--- config.mk ---
export PLATFORM = asap7
export DESIGN_NAME = tracker_frame_sequencer_flat
export DESIGN_NICKNAME = d
export VERILOG_FILES = /design/src/rtl/tracker_frame_sequencer_pkg.sv /design/src/rtl/tracker_frame_sequencer_if.sv /design/src/rtl/tracker_frame_sequencer_frame_pos_counter.sv /design/src/rtl/tracker_frame_sequencer.sv /design/src/flat_wrapper.sv
export SDC_FILE = /design/constraint.sdc
export NUM_CORES = 1
export LEC_CHECK = 0
export ABC_AREA = 1
export BUFFER_PORTS_ARGS = -buffer_cell BUFx2_ASAP7_75t_R
export CAP_MARGIN = 20
export CELL_PAD_IN_SITES_DETAIL_PLACEMENT = 1
export CELL_PAD_IN_SITES_GLOBAL_PLACEMENT = 2
export CORE_UTILIZATION = 41
export CORNER = BC
export DETAILED_ROUTE_END_ITERATION = 10
export PLACE_DENSITY_LB_ADDON = 0.1
export SKIP_CTS_REPAIR_TIMING = 1
export SLEW_MARGIN = 20
export SYNTH_ARGS = -nofsm -noshare
export SYNTH_HDL_FRONTEND = slang
export SYNTH_HIERARCHICAL = 1
export SYNTH_MINIMUM_KEEP_SIZE = 0
export SYNTH_SLANG_ARGS = --single-unit
--- constraint.sdc ---
# times in ps, capacitances in fF
create_clock -name i_clk -period 390 [get_ports i_clk]
set_input_delay 58.5 -clock i_clk [delete_from_list [all_inputs] [get_ports i_clk]]
set_output_delay 58.5 -clock i_clk [all_outputs]
set_load 3 [all_outputs]
--- src/rtl/tracker_frame_sequencer_pkg.sv ---
// trk_seq_pkg: sequencer states, RGB width and default frame geometry
package trk_seq_pkg;
  typedef enum logic [2:0] {IDLE, WAIT_SOF, SKIP, STREAM, WAIT_RESULT} state_e;
  localparam int RGB_W = 24;
  localparam int DEF_H_ACT = 640;
  localparam int DEF_V_ACT = 480;
endpackage

--- src/rtl/tracker_frame_sequencer_if.sv ---
// tracker_frame_sequencer_if: control, pixel-source, tracker and result signals (slave = sequencer side, master = environment side)
interface tracker_frame_sequencer_if
  import trk_seq_pkg::*;
#(
  parameter int CW = 10,
  parameter int SKIP_W = 4
);
  logic i_start;
  logic i_stop;
  logic [SKIP_W-1:0] i_skip;
  logic [RGB_W-1:0] i_pix_rgb;
  logic i_pix_valid;
  logic i_pix_sof;
  logic o_pix_ready;
  logic [RGB_W-1:0] o_trk_rgb;
  logic o_trk_pixelVAL;
  logic o_trk_clear;
  logic [CW-1:0] i_trk_pointH;
  logic [CW-1:0] i_trk_pointV;
  logic i_trk_valid;
  logic [CW-1:0] o_pointH;
  logic [CW-1:0] o_pointV;
  logic o_point_valid;
  logic o_point_upd;
  logic o_busy;
  logic o_err_sof;
  logic o_err_timeout;
  logic [15:0] o_frame_cnt;
  modport slave (
    input i_start, i_stop, i_skip, i_pix_rgb, i_pix_valid, i_pix_sof, i_trk_pointH, i_trk_pointV, i_trk_valid,
    output o_pix_ready, o_trk_rgb, o_trk_pixelVAL, o_trk_clear, o_pointH, o_pointV, o_point_valid, o_point_upd,
    output o_busy, o_err_sof, o_err_timeout, o_frame_cnt
  );
  modport master (
    output i_start, i_stop, i_skip, i_pix_rgb, i_pix_valid, i_pix_sof, i_trk_pointH, i_trk_pointV, i_trk_valid,
    input o_pix_ready, o_trk_rgb, o_trk_pixelVAL, o_trk_clear, o_pointH, o_pointV, o_point_valid, o_point_upd,
    input o_busy, o_err_sof, o_err_timeout, o_frame_cnt
  );
endinterface

--- src/rtl/tracker_frame_sequencer_frame_pos_counter.sv ---
// frame_pos_counter: h/v position of the next counted pixel (clk, rst_n, adv_i, sof_i restarts at 0,0; last_o, origin_o)
module frame_pos_counter
  import trk_seq_pkg::*;
#(
  parameter int H_ACT = DEF_H_ACT,
  parameter int V_ACT = DEF_V_ACT,
  parameter int CW = 10
) (
  input  logic clk,
  input  logic rst_n,
  input  logic adv_i,
  input  logic sof_i,
  output logic last_o,
  output logic origin_o
);
  logic [CW-1:0] h_q, h_d, v_q, v_d, ch, cv;
  logic eol;
  always_comb begin
    ch = sof_i ? '0 : h_q;
    cv = sof_i ? '0 : v_q;
    eol = ch == CW'(H_ACT - 1);
    last_o = eol && cv == CW'(V_ACT - 1);
    origin_o = h_q == '0 && v_q == '0;
    h_d = !adv_i ? h_q : eol ? '0 : ch + 1'b1;
    v_d = !adv_i ? v_q : !eol ? cv : last_o ? '0 : cv + 1'b1;
  end
  always_ff @(posedge clk or negedge rst_n)
    if (!rst_n) begin
      h_q <= '0;
      v_q <= '0;
    end else begin
      h_q <= h_d;
      v_q <= v_d;
    end
endmodule

--- src/rtl/tracker_frame_sequencer.sv ---
// tracker_frame_sequencer: SOF-aligned, gap-paced pixel feed into the Tracker with frame skip and result timeout (i_clk, i_rst_n, bus.slave)
module tracker_frame_sequencer
  import trk_seq_pkg::*;
#(
  parameter int H_ACT = DEF_H_ACT,
  parameter int V_ACT = DEF_V_ACT,
  parameter int CW = 10,
  parameter int PIX_GAP = 2,
  parameter int TIMEOUT = 4096,
  parameter int SKIP_W = 4
) (
  input logic i_clk,
  input logic i_rst_n,
  tracker_frame_sequencer_if.slave bus
);
  localparam int GW = $clog2(PIX_GAP + 2);
  localparam int TW = $clog2(TIMEOUT);
  state_e state_q, state_d, reeval;
  logic [SKIP_W-1:0] skip_q, skip_d;
  logic [GW-1:0] gap_q, gap_d;
  logic [TW-1:0] tmo_q, tmo_d;
  logic [RGB_W-1:0] rgb_q, rgb_d;
  logic [CW-1:0] ph_q, ph_d, pv_q, pv_d;
  logic [15:0] fcnt_q, fcnt_d;
  logic stop_q, stop_d, pix_val_q, pix_val_d, clear_q, clear_d, upd_q, upd_d;
  logic pvalid_q, pvalid_d, err_sof_q, err_sof_d, err_tmo_q, err_tmo_d;
  logic ready, acc, sof, mis, last, origin, stop, fwd;
  assign ready = state_q == WAIT_SOF || state_q == SKIP || (state_q == STREAM && gap_q == '0);
  assign acc = bus.i_pix_valid && ready;
  assign sof = acc && bus.i_pix_sof;
  assign mis = sof && !origin;
  assign stop = stop_q || bus.i_stop;
  assign reeval = skip_q != '0 ? SKIP : STREAM;
  frame_pos_counter #(.H_ACT(H_ACT), .V_ACT(V_ACT), .CW(CW)) u_pos (
    .clk(i_clk),
    .rst_n(i_rst_n),
    .adv_i(acc && (state_q != WAIT_SOF || bus.i_pix_sof)),
    .sof_i(bus.i_pix_sof),
    .last_o(last),
    .origin_o(origin)
  );
  always_comb begin
    state_d = state_q;
    skip_d = skip_q;
    gap_d = gap_q != '0 ? gap_q - 1'b1 : '0;
    tmo_d = tmo_q;
    stop_d = stop_q;
    rgb_d = rgb_q;
    pix_val_d = 1'b0;
    clear_d = 1'b0;
    upd_d = 1'b0;
    pvalid_d = pvalid_q;
    err_sof_d = err_sof_q;
    err_tmo_d = err_tmo_q;
    ph_d = ph_q;
    pv_d = pv_q;
    fcnt_d = fcnt_q;
    fwd = 1'b0;
    case (state_q)
      IDLE: if (bus.i_start && !bus.i_stop) begin
        state_d = WAIT_SOF;
        skip_d = bus.i_skip;
        stop_d = 1'b0;
        err_sof_d = 1'b0;
        err_tmo_d = 1'b0;
        pvalid_d = 1'b0;
        fcnt_d = '0;
        ph_d = '0;
        pv_d = '0;
      end
      WAIT_SOF: if (stop) state_d = IDLE;
        else if (sof) begin
          state_d = reeval;
          fwd = skip_q == '0;
        end
      SKIP: if (stop) state_d = IDLE;
        else if (mis) begin
          err_sof_d = 1'b1;
          clear_d = 1'b1;
          state_d = reeval;
          fwd = skip_q == '0;
        end else if (acc && last) begin
          skip_d = skip_q - 1'b1;
          state_d = WAIT_SOF;
        end
      STREAM: begin
        stop_d = stop;
        if (mis) begin
          err_sof_d = 1'b1;
          clear_d = 1'b1;
          state_d = reeval;
          fwd = skip_q == '0;
        end else if (acc) begin
          fwd = 1'b1;
          state_d = last ? WAIT_RESULT : STREAM;
          tmo_d = '0;
        end
      end
      WAIT_RESULT: begin
        stop_d = stop;
        tmo_d = tmo_q + 1'b1;
        if (bus.i_trk_valid) begin
          ph_d = bus.i_trk_pointH > CW'(H_ACT - 1) ? CW'(H_ACT - 1) : bus.i_trk_pointH;
          pv_d = bus.i_trk_pointV > CW'(V_ACT - 1) ? CW'(V_ACT - 1) : bus.i_trk_pointV;
          upd_d = 1'b1;
          pvalid_d = 1'b1;
          fcnt_d = fcnt_q + 16'd1;
          skip_d = bus.i_skip;
          state_d = stop ? IDLE : WAIT_SOF;
        end else if (tmo_q == TW'(TIMEOUT - 1)) begin
          err_tmo_d = 1'b1;
          clear_d = 1'b1;
          state_d = stop ? IDLE : WAIT_SOF;
        end
      end
      default: state_d = IDLE;
    endcase
    if (fwd) begin
      pix_val_d = 1'b1;
      rgb_d = bus.i_pix_rgb;
      gap_d = GW'(PIX_GAP);
    end
  end
  always_ff @(posedge i_clk or negedge i_rst_n)
    if (!i_rst_n) begin
      state_q <= IDLE;
      skip_q <= '0;
      gap_q <= '0;
      tmo_q <= '0;
      stop_q <= 1'b0;
      rgb_q <= '0;
      pix_val_q <= 1'b0;
      clear_q <= 1'b0;
      upd_q <= 1'b0;
      pvalid_q <= 1'b0;
      err_sof_q <= 1'b0;
      err_tmo_q <= 1'b0;
      ph_q <= '0;
      pv_q <= '0;
      fcnt_q <= '0;
    end else begin
      state_q <= state_d;
      skip_q <= skip_d;
      gap_q <= gap_d;
      tmo_q <= tmo_d;
      stop_q <= stop_d;
      rgb_q <= rgb_d;
      pix_val_q <= pix_val_d;
      clear_q <= clear_d;
      upd_q <= upd_d;
      pvalid_q <= pvalid_d;
      err_sof_q <= err_sof_d;
      err_tmo_q <= err_tmo_d;
      ph_q <= ph_d;
      pv_q <= pv_d;
      fcnt_q <= fcnt_d;
    end
  assign bus.o_pix_ready = ready;
  assign bus.o_trk_rgb = rgb_q;
  assign bus.o_trk_pixelVAL = pix_val_q;
  assign bus.o_trk_clear = clear_q;
  assign bus.o_pointH = ph_q;
  assign bus.o_pointV = pv_q;
  assign bus.o_point_valid = pvalid_q;
  assign bus.o_point_upd = upd_q;
  assign bus.o_busy = state_q != IDLE;
  assign bus.o_err_sof = err_sof_q;
  assign bus.o_err_timeout = err_tmo_q;
  assign bus.o_frame_cnt = fcnt_q;
endmodule

--- src/flat_wrapper.sv ---
// flat-port wrapper written by rule: the top's interface ports become plain ports
module tracker_frame_sequencer_flat import trk_seq_pkg::*;
#(
  parameter int H_ACT = DEF_H_ACT,
  parameter int V_ACT = DEF_V_ACT,
  parameter int CW = 10,
  parameter int PIX_GAP = 2,
  parameter int TIMEOUT = 4096,
  parameter int SKIP_W = 4
)
  (i_clk, i_rst_n, bus_i_start, bus_i_stop, bus_i_skip, bus_i_pix_rgb, bus_i_pix_valid, bus_i_pix_sof, bus_i_trk_pointH, bus_i_trk_pointV, bus_i_trk_valid, bus_o_pix_ready, bus_o_trk_rgb, bus_o_trk_pixelVAL, bus_o_trk_clear, bus_o_pointH, bus_o_pointV, bus_o_point_valid, bus_o_point_upd, bus_o_busy, bus_o_err_sof, bus_o_err_timeout, bus_o_frame_cnt);
  tracker_frame_sequencer_if #(.CW(CW), .SKIP_W(SKIP_W)) bus_i ();
  input logic i_clk;
  input logic i_rst_n;
  input wire logic [$bits(bus_i.i_start)-1:0] bus_i_start;
  input wire logic [$bits(bus_i.i_stop)-1:0] bus_i_stop;
  input wire logic [$bits(bus_i.i_skip)-1:0] bus_i_skip;
  input wire logic [$bits(bus_i.i_pix_rgb)-1:0] bus_i_pix_rgb;
  input wire logic [$bits(bus_i.i_pix_valid)-1:0] bus_i_pix_valid;
  input wire logic [$bits(bus_i.i_pix_sof)-1:0] bus_i_pix_sof;
  input wire logic [$bits(bus_i.i_trk_pointH)-1:0] bus_i_trk_pointH;
  input wire logic [$bits(bus_i.i_trk_pointV)-1:0] bus_i_trk_pointV;
  input wire logic [$bits(bus_i.i_trk_valid)-1:0] bus_i_trk_valid;
  output wire logic [$bits(bus_i.o_pix_ready)-1:0] bus_o_pix_ready;
  output wire logic [$bits(bus_i.o_trk_rgb)-1:0] bus_o_trk_rgb;
  output wire logic [$bits(bus_i.o_trk_pixelVAL)-1:0] bus_o_trk_pixelVAL;
  output wire logic [$bits(bus_i.o_trk_clear)-1:0] bus_o_trk_clear;
  output wire logic [$bits(bus_i.o_pointH)-1:0] bus_o_pointH;
  output wire logic [$bits(bus_i.o_pointV)-1:0] bus_o_pointV;
  output wire logic [$bits(bus_i.o_point_valid)-1:0] bus_o_point_valid;
  output wire logic [$bits(bus_i.o_point_upd)-1:0] bus_o_point_upd;
  output wire logic [$bits(bus_i.o_busy)-1:0] bus_o_busy;
  output wire logic [$bits(bus_i.o_err_sof)-1:0] bus_o_err_sof;
  output wire logic [$bits(bus_i.o_err_timeout)-1:0] bus_o_err_timeout;
  output wire logic [$bits(bus_i.o_frame_cnt)-1:0] bus_o_frame_cnt;
  assign bus_i.i_start = bus_i_start;
  assign bus_i.i_stop = bus_i_stop;
  assign bus_i.i_skip = bus_i_skip;
  assign bus_i.i_pix_rgb = bus_i_pix_rgb;
  assign bus_i.i_pix_valid = bus_i_pix_valid;
  assign bus_i.i_pix_sof = bus_i_pix_sof;
  assign bus_i.i_trk_pointH = bus_i_trk_pointH;
  assign bus_i.i_trk_pointV = bus_i_trk_pointV;
  assign bus_i.i_trk_valid = bus_i_trk_valid;
  assign bus_o_pix_ready = bus_i.o_pix_ready;
  assign bus_o_trk_rgb = bus_i.o_trk_rgb;
  assign bus_o_trk_pixelVAL = bus_i.o_trk_pixelVAL;
  assign bus_o_trk_clear = bus_i.o_trk_clear;
  assign bus_o_pointH = bus_i.o_pointH;
  assign bus_o_pointV = bus_i.o_pointV;
  assign bus_o_point_valid = bus_i.o_point_valid;
  assign bus_o_point_upd = bus_i.o_point_upd;
  assign bus_o_busy = bus_i.o_busy;
  assign bus_o_err_sof = bus_i.o_err_sof;
  assign bus_o_err_timeout = bus_i.o_err_timeout;
  assign bus_o_frame_cnt = bus_i.o_frame_cnt;
  tracker_frame_sequencer #(.H_ACT(H_ACT), .V_ACT(V_ACT), .CW(CW), .PIX_GAP(PIX_GAP), .TIMEOUT(TIMEOUT), .SKIP_W(SKIP_W)) u_core (.i_clk(i_clk), .i_rst_n(i_rst_n), .bus(bus_i));
endmodule
==> qor.yml, run 1 <==
status:
  status: "finished, final reports clean"
floorplan:
  ios: 123
  core_um2: 222
  die_area_um2: 289
  rows: 55
  dieHeight_um: 17.0
  die_w_um: 17.0
  start_util_pct: 41.6
sta:
  period_needed_ps: 302
  finalCritPeriodShare_pct: 77.5
  fin_skew_ps: 4.16
  hold_violations: 0
  max_freq_ghz: 3.31
  slew_violations: 0
  maxSlewHeadroom_pct: 56.1
  fin_ws_ps: 87.7
  setup_viol: 0
  whs_ps: 16.6
  worst_slew_pin_slew_ps: 141
  finalSetupTns_ps: 0
  rsz0062_at_grt: "false"
worst_setup_path:
  reg2reg_slack_ps: 88
  cp-startpoint: "u_core/u_pos/h_q[8]"
  crit_slowest_cell: "DFFASRHQNx1"
  timing.rr.end: "u_core/bus.o_trk_rgb[6]"
  r2r-start: "u_core/u_pos/h_q[8]"
  timing.critical_path.to: "u_core/bus.o_trk_rgb[6]"
  critPathMaxFanout: 50
  worst_setup_path_start_kind: "flop"
  critPathCaptureType: "flop"
  cp.arrival_ps: 339
  cp_data_required_time_ps: 426
  cp_slowest_stage_delay_ps: 58
  ff2ff_path_depth: 11
  worstPathCellList: "AND2x2 > AND3x1 > AND5x1 > INVx1 > NAND2x1 > NAND2x1 > AND3x1 > AOI21x1 > BUFx6f > NOR2x1 > AOI21x1"
  crit_type: "reg -> reg"
logic_synthesis:
  synth.top_cells.by_area: "DFFASRHQNx1 44%, NOR2x1 8.1%, INVx1 6.3%, NAND2x1 6.1%, AOI21x1 5.6%"
  synth.yosys.seq_area_share_pct: 43.9
  synth_top_area_cell: "DFFASRHQNx1"
  syn_avg_cell_area_um2: 0.138
  ys.flop_type: "DFFASRHQNx1"
  ys_warn_count: 34
  ys_async_sr_fraction_pct: 100
  ys_types: 39
  ys_ff_latch: 107
  synthCells: 669
  netlist_top_cells_count: "133 x INVx1, 107 x DFFASRHQNx1, 85 x NOR2x1"
  netlist.area_leader.share_pct: 43.9
  yosysMostFrequentCell: "INVx1"
  syn-cell-area_um2: 92.4
power:
  p_leak_uw: 0.0512
  total_power_uw: 1350
  powerDensity_nw_per_um2: 12300
  ir_drop_mv: 4.09
layout:
  post_layout_nonfiller_instances: 1006
  layout-drive-gt1-share_pct: 23.8
  area_growth_pct: 18.6
  n_antenna_cell: 0
  fill_cells: 1542
  nNetsFinal: 948
place:
  place_worst_setup_slack_ps: 90.5
  gp_congestion: 0.548
  placedCellCount: 992
  port_buffers: 121
  hpwl_um: 1450
cts:
  cts_made_buffers: 9
  clkTransAtPathRegs_ps: 24
  root_buffer: "BUFx4"
  cts_sinks: 107
  clk_latency_ps: 51
  cts_max_path_buffers: 2
  tritoncts: "done"
  cts_max_level: 3
route:
  postRouteAntennaNets: 0
  drc: 0
  viasPerCell: 6.31
  wire_per_inst_um: 1.85
  dr.first_iter.drc_count: 75
  dr_total_vias: 6351
  finalWirelength_um: 1860
  drtPass1Iterations: 3
grt:
  gr-total-overflow: 0
  grt_first_pass_wirelength_um: 3040
  track_usage_pct: 8.06
  grt_pass1_vias: 6312
  grt_max_degree: 51
worst_hold_path:
  hp-class: "in -> reg"
job:
  drv_cap: 0
-- sequential cells by signal (all words and copies together) (netlist names), 2 cells and up --
register	flops
u_core/bus.o_trk_rgb	24
u_core/bus.o_frame_cnt	16
u_core/tmo_q	12
u_core/bus.o_pointH	10
u_core/u_pos/h_q	10
u_core/u_pos/v_q	10
u_core/bus.o_pointV	9
u_core/skip_q	4
u_core/state_q	3
u_core/gap_q	2
-- through the flow --
step	util [%]	cell area, µm²
2_1_floorplan	-	97.0
3_3_place_gp	48.5	108
3_5_place_dp	48.5	108
4_1_cts	49.3	110
5_1_grt	49.3	110
6_report	49.3	110
-- cell type report --
class | count | area (µm²) | share of cell area [%]
tap | 110 | 3.21 | 2.93
inverter | 136 | 5.99 | 5.47
sequential | 107 | 40.6 | 37.0
timing repair buffer | 126 | 9.37 | 8.56
multi-input combinational | 405 | 43.9 | 40.1
tie | 108 | 4.72 | 4.31
clock buffer | 11 | 1.27 | 1.16
clock inverter | 3 | 0.481 | 0.439
-- where the power goes --
group	total, µW	internal [µW]	switching [µW]
clock network	225	84.3	140
logic	623	242	382
registers	504	429	75.3
total	1350	755	597
-- per-layer routing --
layer | vias up | wire (µm) | GRT usage (%)
M1 | 2443 | - | -
M2 | 3588 | 745 | 18.5
M3 | 238 | 923 | 16.5
M4 | 82 | 116 | 2.13
M5 | 0 | 76 | 2.45
M6 | 0 | 0 | 0
M7 | - | 0 | 0
-- cells in the final DEF, fill, tap and decap left out, drive strengths merged, types with 2 or more instances in the layout --
cell type    n
XOR2        13
OR4          3
OAI22        2
NAND3       12
OR2          7
AND5         2
NAND2       68
OA21        15
AOI21       44
AND3        22
INV        138
XNOR2        5
BUF        137
DFFASRHQN  107
TIEHI      107
AND4         4
NOR3        16
AO32        11
OAI21       24
AO21        27
AO22        19
NOR2        90
AND2        17
-- kinds of logic (layout without fill, tap and decap cells) --
group | after synthesis | after routing | synth area share (%)
compound gates | 145 | 145 | 17.8
xor+xnor | 18 | 18 | 3.17
buf+inv | 154 | 276 | 8.40
flops | 107 | 107 | 43.9
other cells | 3 | 108 | 0.142
simple gates | 242 | 242 | 26.6
-- worst max-delay path, delay by kind of cell, from the launching register on --
| kind | cells | cell delay (ps) |
|---|---|---|
| AO/OA/AOI/OAI | 2 | 23 |
| buffers and inverters | 2 | 45 |
| flip-flops | 1 | 58 |
| AND/OR/NAND/NOR | 7 | 139 |
-- how the worst min path moves through the flow --
stage                                   from                  endpoint  slack [ps]  cells past startpoint
global placement     u_core/bus.o_trk_rgb[0]   u_core/bus.o_trk_rgb[0]          39                      1
CTS                         bus_i_pix_rgb[4]   u_core/bus.o_trk_rgb[4]          15                      3
detailed placement  u_core/bus.o_trk_rgb[10]  u_core/bus.o_trk_rgb[10]          39                      1
global route                bus_i_pix_rgb[7]   u_core/bus.o_trk_rgb[7]          13                      3
finish                      bus_i_pix_rgb[1]   u_core/bus.o_trk_rgb[1]          17                      3
floorplan            u_core/bus.o_trk_rgb[0]   u_core/bus.o_trk_rgb[0]          38                      1
Note: power is estimated with default switching activity, not from simulation.
==> run 2: changes to the inputs <==
--- a/config.mk
+++ b/config.mk
@@ -10,7 +10,7 @@
 export CAP_MARGIN = 20
 export CELL_PAD_IN_SITES_DETAIL_PLACEMENT = 1
 export CELL_PAD_IN_SITES_GLOBAL_PLACEMENT = 2
-export CORE_UTILIZATION = 41
+export CORE_UTILIZATION = 38
 export CORNER = BC
 export DETAILED_ROUTE_END_ITERATION = 10
 export PLACE_DENSITY_LB_ADDON = 0.1
==> constraint.sdc (replaced) <==
# times in ps, capacitances in fF
create_clock -name i_clk -period 300 [get_ports i_clk]
set_input_delay 45 -clock i_clk [delete_from_list [all_inputs] [get_ports i_clk]]
set_output_delay 45 -clock i_clk [all_outputs]
set_load 3 [all_outputs]
==> qor.yml, run 2 (synthesized netlist as in run 1, its figures left out) <==
sta:
  setup_viol: 0
  rsz0062_at_grt: "false"
  period_needed_ps: 277
  worst_slew_pin_slew_ps: 106
  fin_ws_ps: 23.1
  maxSlewHeadroom_pct: 67.0
  fin_skew_ps: 4.69
  hold_violations: 0
  finalSetupTns_ps: 0
  slew_violations: 0
  max_freq_ghz: 3.61
  finalCritPeriodShare_pct: 92.3
power:
  p_switching_uw: 804
  ir_drop_mv: 5.49
  p_seq_share_pct: 35.8
  combPwrFrac_pct: 46.3
  p_leak_uw: 0.0534
  p_int_uw: 1010
  powerDensity_nw_per_um2: 16300
  switching_share_pct: 44.3
  p_clk_share_pct: 17.9
route:
  wire_per_inst_um: 1.88
  postRouteAntennaNets: 0
  finalWirelength_um: 1930
  dr.first_iter.drc_count: 98
  drc: 0
  dr_total_vias: 6393
  drtPass1Iterations: 3
  viasPerCell: 6.21
layout:
  final_common_cell: "INVx1"
  fill_cells: 1648
  area_growth_pct: 20.7
  multi_input_area_um2: 43.9
  layout-drive-gt1-share_pct: 25.4
  largest_register_ffs: 24
  post_layout_nonfiller_instances: 1029
  regArea_um2: 40.6
  n_antenna_cell: 0
  mostFrequentLayoutCells: "133 x INVx1, 124 x BUFx2, 107 x DFFASRHQNx1, 107 x TIEHIx1, 85 x NOR2x1"
  nNetsFinal: 965
place:
  placedCellCount: 1010
  port_buffers: 121
  place_worst_setup_slack_ps: 29.0
  hpwl_um: 1500
  gp_congestion: 0.554
worst_setup_path:
  worst_setup_path_start_kind: "flop"
  cp_data_required_time_ps: 338
  crit_type: "reg -> reg"
  critPathCaptureType: "flop"
  critPathMaxFanout: 24
  cp.arrival_ps: 315
floorplan:
  die_w_um: 17.6
  die_area_um2: 309
  rows: 57
  ios: 123
  start_util_pct: 38.6
  dieHeight_um: 17.6
  core_um2: 239
grt:
  grt_max_degree: 48
  grt_first_pass_wirelength_um: 3130
  busiest_layer: "M2"
  use_m2_pct: 17.7
  track_usage_pct: 7.78
  grt_pass1_vias: 6430
  grt_use_m3_pct: 16.1
  gr-total-overflow: 0
  gr-usage-m4_pct: 1.82
job:
  drv_cap: 0
cts:
  clk_latency_ps: 52
  root_buffer: "BUFx4"
  cts_max_path_buffers: 2
  clkTransAtPathRegs_ps: 26
  cts_max_level: 3
  cts_made_buffers: 9
  tritoncts: "done"
  cts_sinks: 107
worst_hold_path:
  hp-class: "in -> async"
status:
  status: "finished, final reports clean"
run 2: worst paths after layout:
path | from | endpoint | slack (ps) | depth (start not counted)
min in group i_clk | bus_i_pix_rgb[15] | u_core/bus.o_trk_rgb[15] | 2 | 3
min reg2reg | u_core/bus.o_trk_rgb[3] | u_core/bus.o_trk_rgb[3] | 40 | 1
min | i_rst_n | u_core/bus.o_pointV[5] | 0.5 | 1
max in group asynchronous | i_rst_n | u_core/u_pos/h_q[8] | 219 | 2
max reg2reg | u_core/u_pos/h_q[1] | u_core/bus.o_trk_rgb[9] | 23 | 11
max | u_core/u_pos/h_q[1] | u_core/bus.o_trk_rgb[9] | 23 | 11
run 2: stage by stage:
stage          power [µW]  cell area (µm²)  hold slack [ps]  util, %
4_1_cts              1830              111            0.672     46.5
3_3_place_gp         1500              109             39.1     45.6
3_5_place_dp         1510              109             39.6     45.6
5_1_grt              1890              112            0.149     46.6
6_report             1810              112            0.548     46.6
2_1_floorplan        1310             97.0             28.1        -
run 2: layer usage:
metal | up-vias | routed length [µm]
M5 | 0 | 79
M3 | 248 | 955
M4 | 76 | 129
M2 | 3589 | 767
M6 | 0 | 0
M7 | - | 0
M1 | 2480 | -
run 2: worst max-delay path: stages, from the launching register on:
cell and delay, ps:
DFFASRHQNx1 56, AND2x2 22, AND3x1 17, AND5x1 36, INVx1 15, NAND2x1 18
NAND2x1 8, AND3x1 15, AOI21x1 16, BUFx6f 23, NOR2x1 15, AOI21x1 11
run 2: power by group through the flow:
stage | clock, µW | combinational [µW] | sequential (µW)
global route | 347 | 886 | 656
CTS | 331 | 848 | 650
floorplan | 0 | 650 | 658
detailed placement | 0 | 846 | 664
global placement | 0 | 835 | 660
finish | 324 | 840 | 649
run 2: cell type report:
class,count,area share [%]
Sequential cell,107,36.4
Multi-Input combinational cell,405,39.4
Clock buffer,11,1.19
Timing Repair Buffer,143,9.81
Tap cell,114,2.98
Inverter,136,5.37
Tie cell,108,4.24
Clock inverter,5,0.654
==> run 3: changes to the inputs <==
==> constraint.sdc (replaced) <==
# times in ps, capacitances in fF
create_clock -name i_clk -period 300 [get_ports i_clk]
set_input_delay 0 -clock i_clk [delete_from_list [all_inputs] [get_ports i_clk]]
set_output_delay 0 -clock i_clk [all_outputs]
set_load 3 [all_outputs]
==> qor.yml, run 3 (synthesized netlist as in run 1, its figures left out) <==
grt:
  grt_pass1_vias: 6420
  grt_max_degree: 47
  grt_first_pass_wirelength_um: 3130
  gr-total-overflow: 0
  track_usage_pct: 7.77
worst_setup_path:
  cp.arrival_ps: 329
  critPathMaxFanout: 23
  cp_slowest_stage_delay_ps: 56
  crit_slowest_cell: "DFFASRHQNx1"
  path_buf_inv: 3
  critPathCaptureType: "flop"
  critPathTopFamily: "simple AND/OR/NAND/NOR gates"
  worstPathCellList: "AND2x2 > AND3x1 > AND5x1 > INVx1 > NAND2x1 > NAND2x1 > AND3x1 > AOI21x1 > BUFx6f > NOR2x1 > AOI21x1 > BUFx2"
  reg2reg_slack_ps: 10
  crit_type: "reg -> reg"
  cp_data_required_time_ps: 339
  worst_setup_path_start_kind: "flop"
route:
  dr.first_iter.drc_count: 88
  drtPass1Iterations: 4
  dr_total_vias: 7289
  postRouteAntennaNets: 0
  wire_per_inst_um: 1.80
  viasPerCell: 6.00
  drc: 0
  finalWirelength_um: 2190
sta:
  finalCritPeriodShare_pct: 96.8
  maxSlewHeadroom_pct: 53.6
  setup_viol: 0
  fin_skew_ps: 4.67
  whs_ps: 0.501
  hold_violations: 0
  fin_ws_ps: 9.73
  slew_violations: 0
  finalSetupTns_ps: 0
  max_freq_ghz: 3.45
  period_needed_ps: 290
  worst_slew_pin_slew_ps: 148
cts:
  cts_max_path_buffers: 2
  cts_sinks: 107
  root_buffer: "BUFx4"
  clkTransAtPathRegs_ps: 24
  cts_made_buffers: 9
  cts_max_level: 3
  clk_latency_ps: 52
  tritoncts: "done"
place:
  gp_congestion: 0.547
  place_area_um2: 109
  hpwl_um: 1470
  port_buffers: 121
  place_worst_setup_slack_ps: 29.4
layout:
  area_growth_pct: 35.2
  layout-drive-gt1-share_pct: 38.0
  multi_input_area_um2: 43.9
  largest_register_ffs: 24
  n_antenna_cell: 0
  final_common_cell: "BUFx2"
  regArea_um2: 40.6
  fill_cells: 1770
  finalCoreUtilization_pct: 52.2
  mostFrequentLayoutCells: "317 x BUFx2, 133 x INVx1, 107 x DFFASRHQNx1, 107 x TIEHIx1, 85 x NOR2x1"
  final_cell_area_um2: 125
  nNetsFinal: 1151
floorplan:
  core_um2: 239
  ios: 123
  rows: 57
  die_w_um: 17.6
  die_area_um2: 309
  dieHeight_um: 17.6
  start_util_pct: 38.6
power:
  p_leak_uw: 0.0616
  powerDensity_nw_per_um2: 14900
  ir_drop_mv: 5.77
worst_hold_path:
  hp-class: "in -> reg"
job:
  drv_cap: 0
status:
  status: "finished, final reports clean"
-- run 3: cell types whose count changed in the layout (fill, tap and decap cells not counted), sizes merged --
cell,delta
BUF,+185
CKINVDC,+1
-- run 3: per-layer routing --
layer / up-vias / global-route usage [%] / routed length (µm)
M7: - / 0 / 0
M6: 0 / 0 / 0
M5: 0 / 2.22 / 73
M4: 80 / 1.53 / 111
M3: 276 / 16.1 / 1140
M2: 4079 / 18.1 / 864
M1: 2854 / - / -
-- run 3: power breakdown --
group	switching [µW]	leakage, µW	internal (µW)
Sequential	95.5	0.0115	557
Combinational	531	0.0489	382
Clock	200	0.00116	92.1
Total	827	0.0616	1030
-- run 3: final timing paths --
path / startpoint / end / cells past startpoint
worst max register to register: u_core/u_pos/h_q[1] / u_core/bus.o_trk_rgb[11] / 12
worst max-delay path: u_core/u_pos/h_q[1] / u_core/bus.o_trk_rgb[11] / 12
worst min-delay path: bus_i_trk_valid / u_core/bus.o_frame_cnt[0] / 5
min in group asynchronous: i_rst_n / u_core/bus.o_pointV[2] / 5
max in group asynchronous: i_rst_n / u_core/gap_q[0] / 5
worst min register to register: u_core/bus.o_trk_rgb[12] / u_core/bus.o_trk_rgb[12] / 1
-- run 3: final cells by class --
cell class / instances / area share, %
Clock inverter: 6 / 0.783
Tap cell: 114 / 2.66
Timing Repair Buffer: 329 / 19.5
Multi-Input combinational cell: 405 / 35.2
Clock buffer: 10 / 0.794
Tie cell: 108 / 3.78
Inverter: 136 / 4.80
Sequential cell: 107 / 32.5
-- run 3: tightest hold or removal path: stages --
cell and delay (ps):
BUFx2 10, BUFx2 14, BUFx2 16, AND3x1 12, AO21x1 12
-- run 3: metrics by stage --
step	power, µW	instances
after floorplan	1310	774
after global placement	1490	1004
after detailed placement	1500	1004
after global routing	1930	1215
final	1860	1215
after CTS	1790	1020
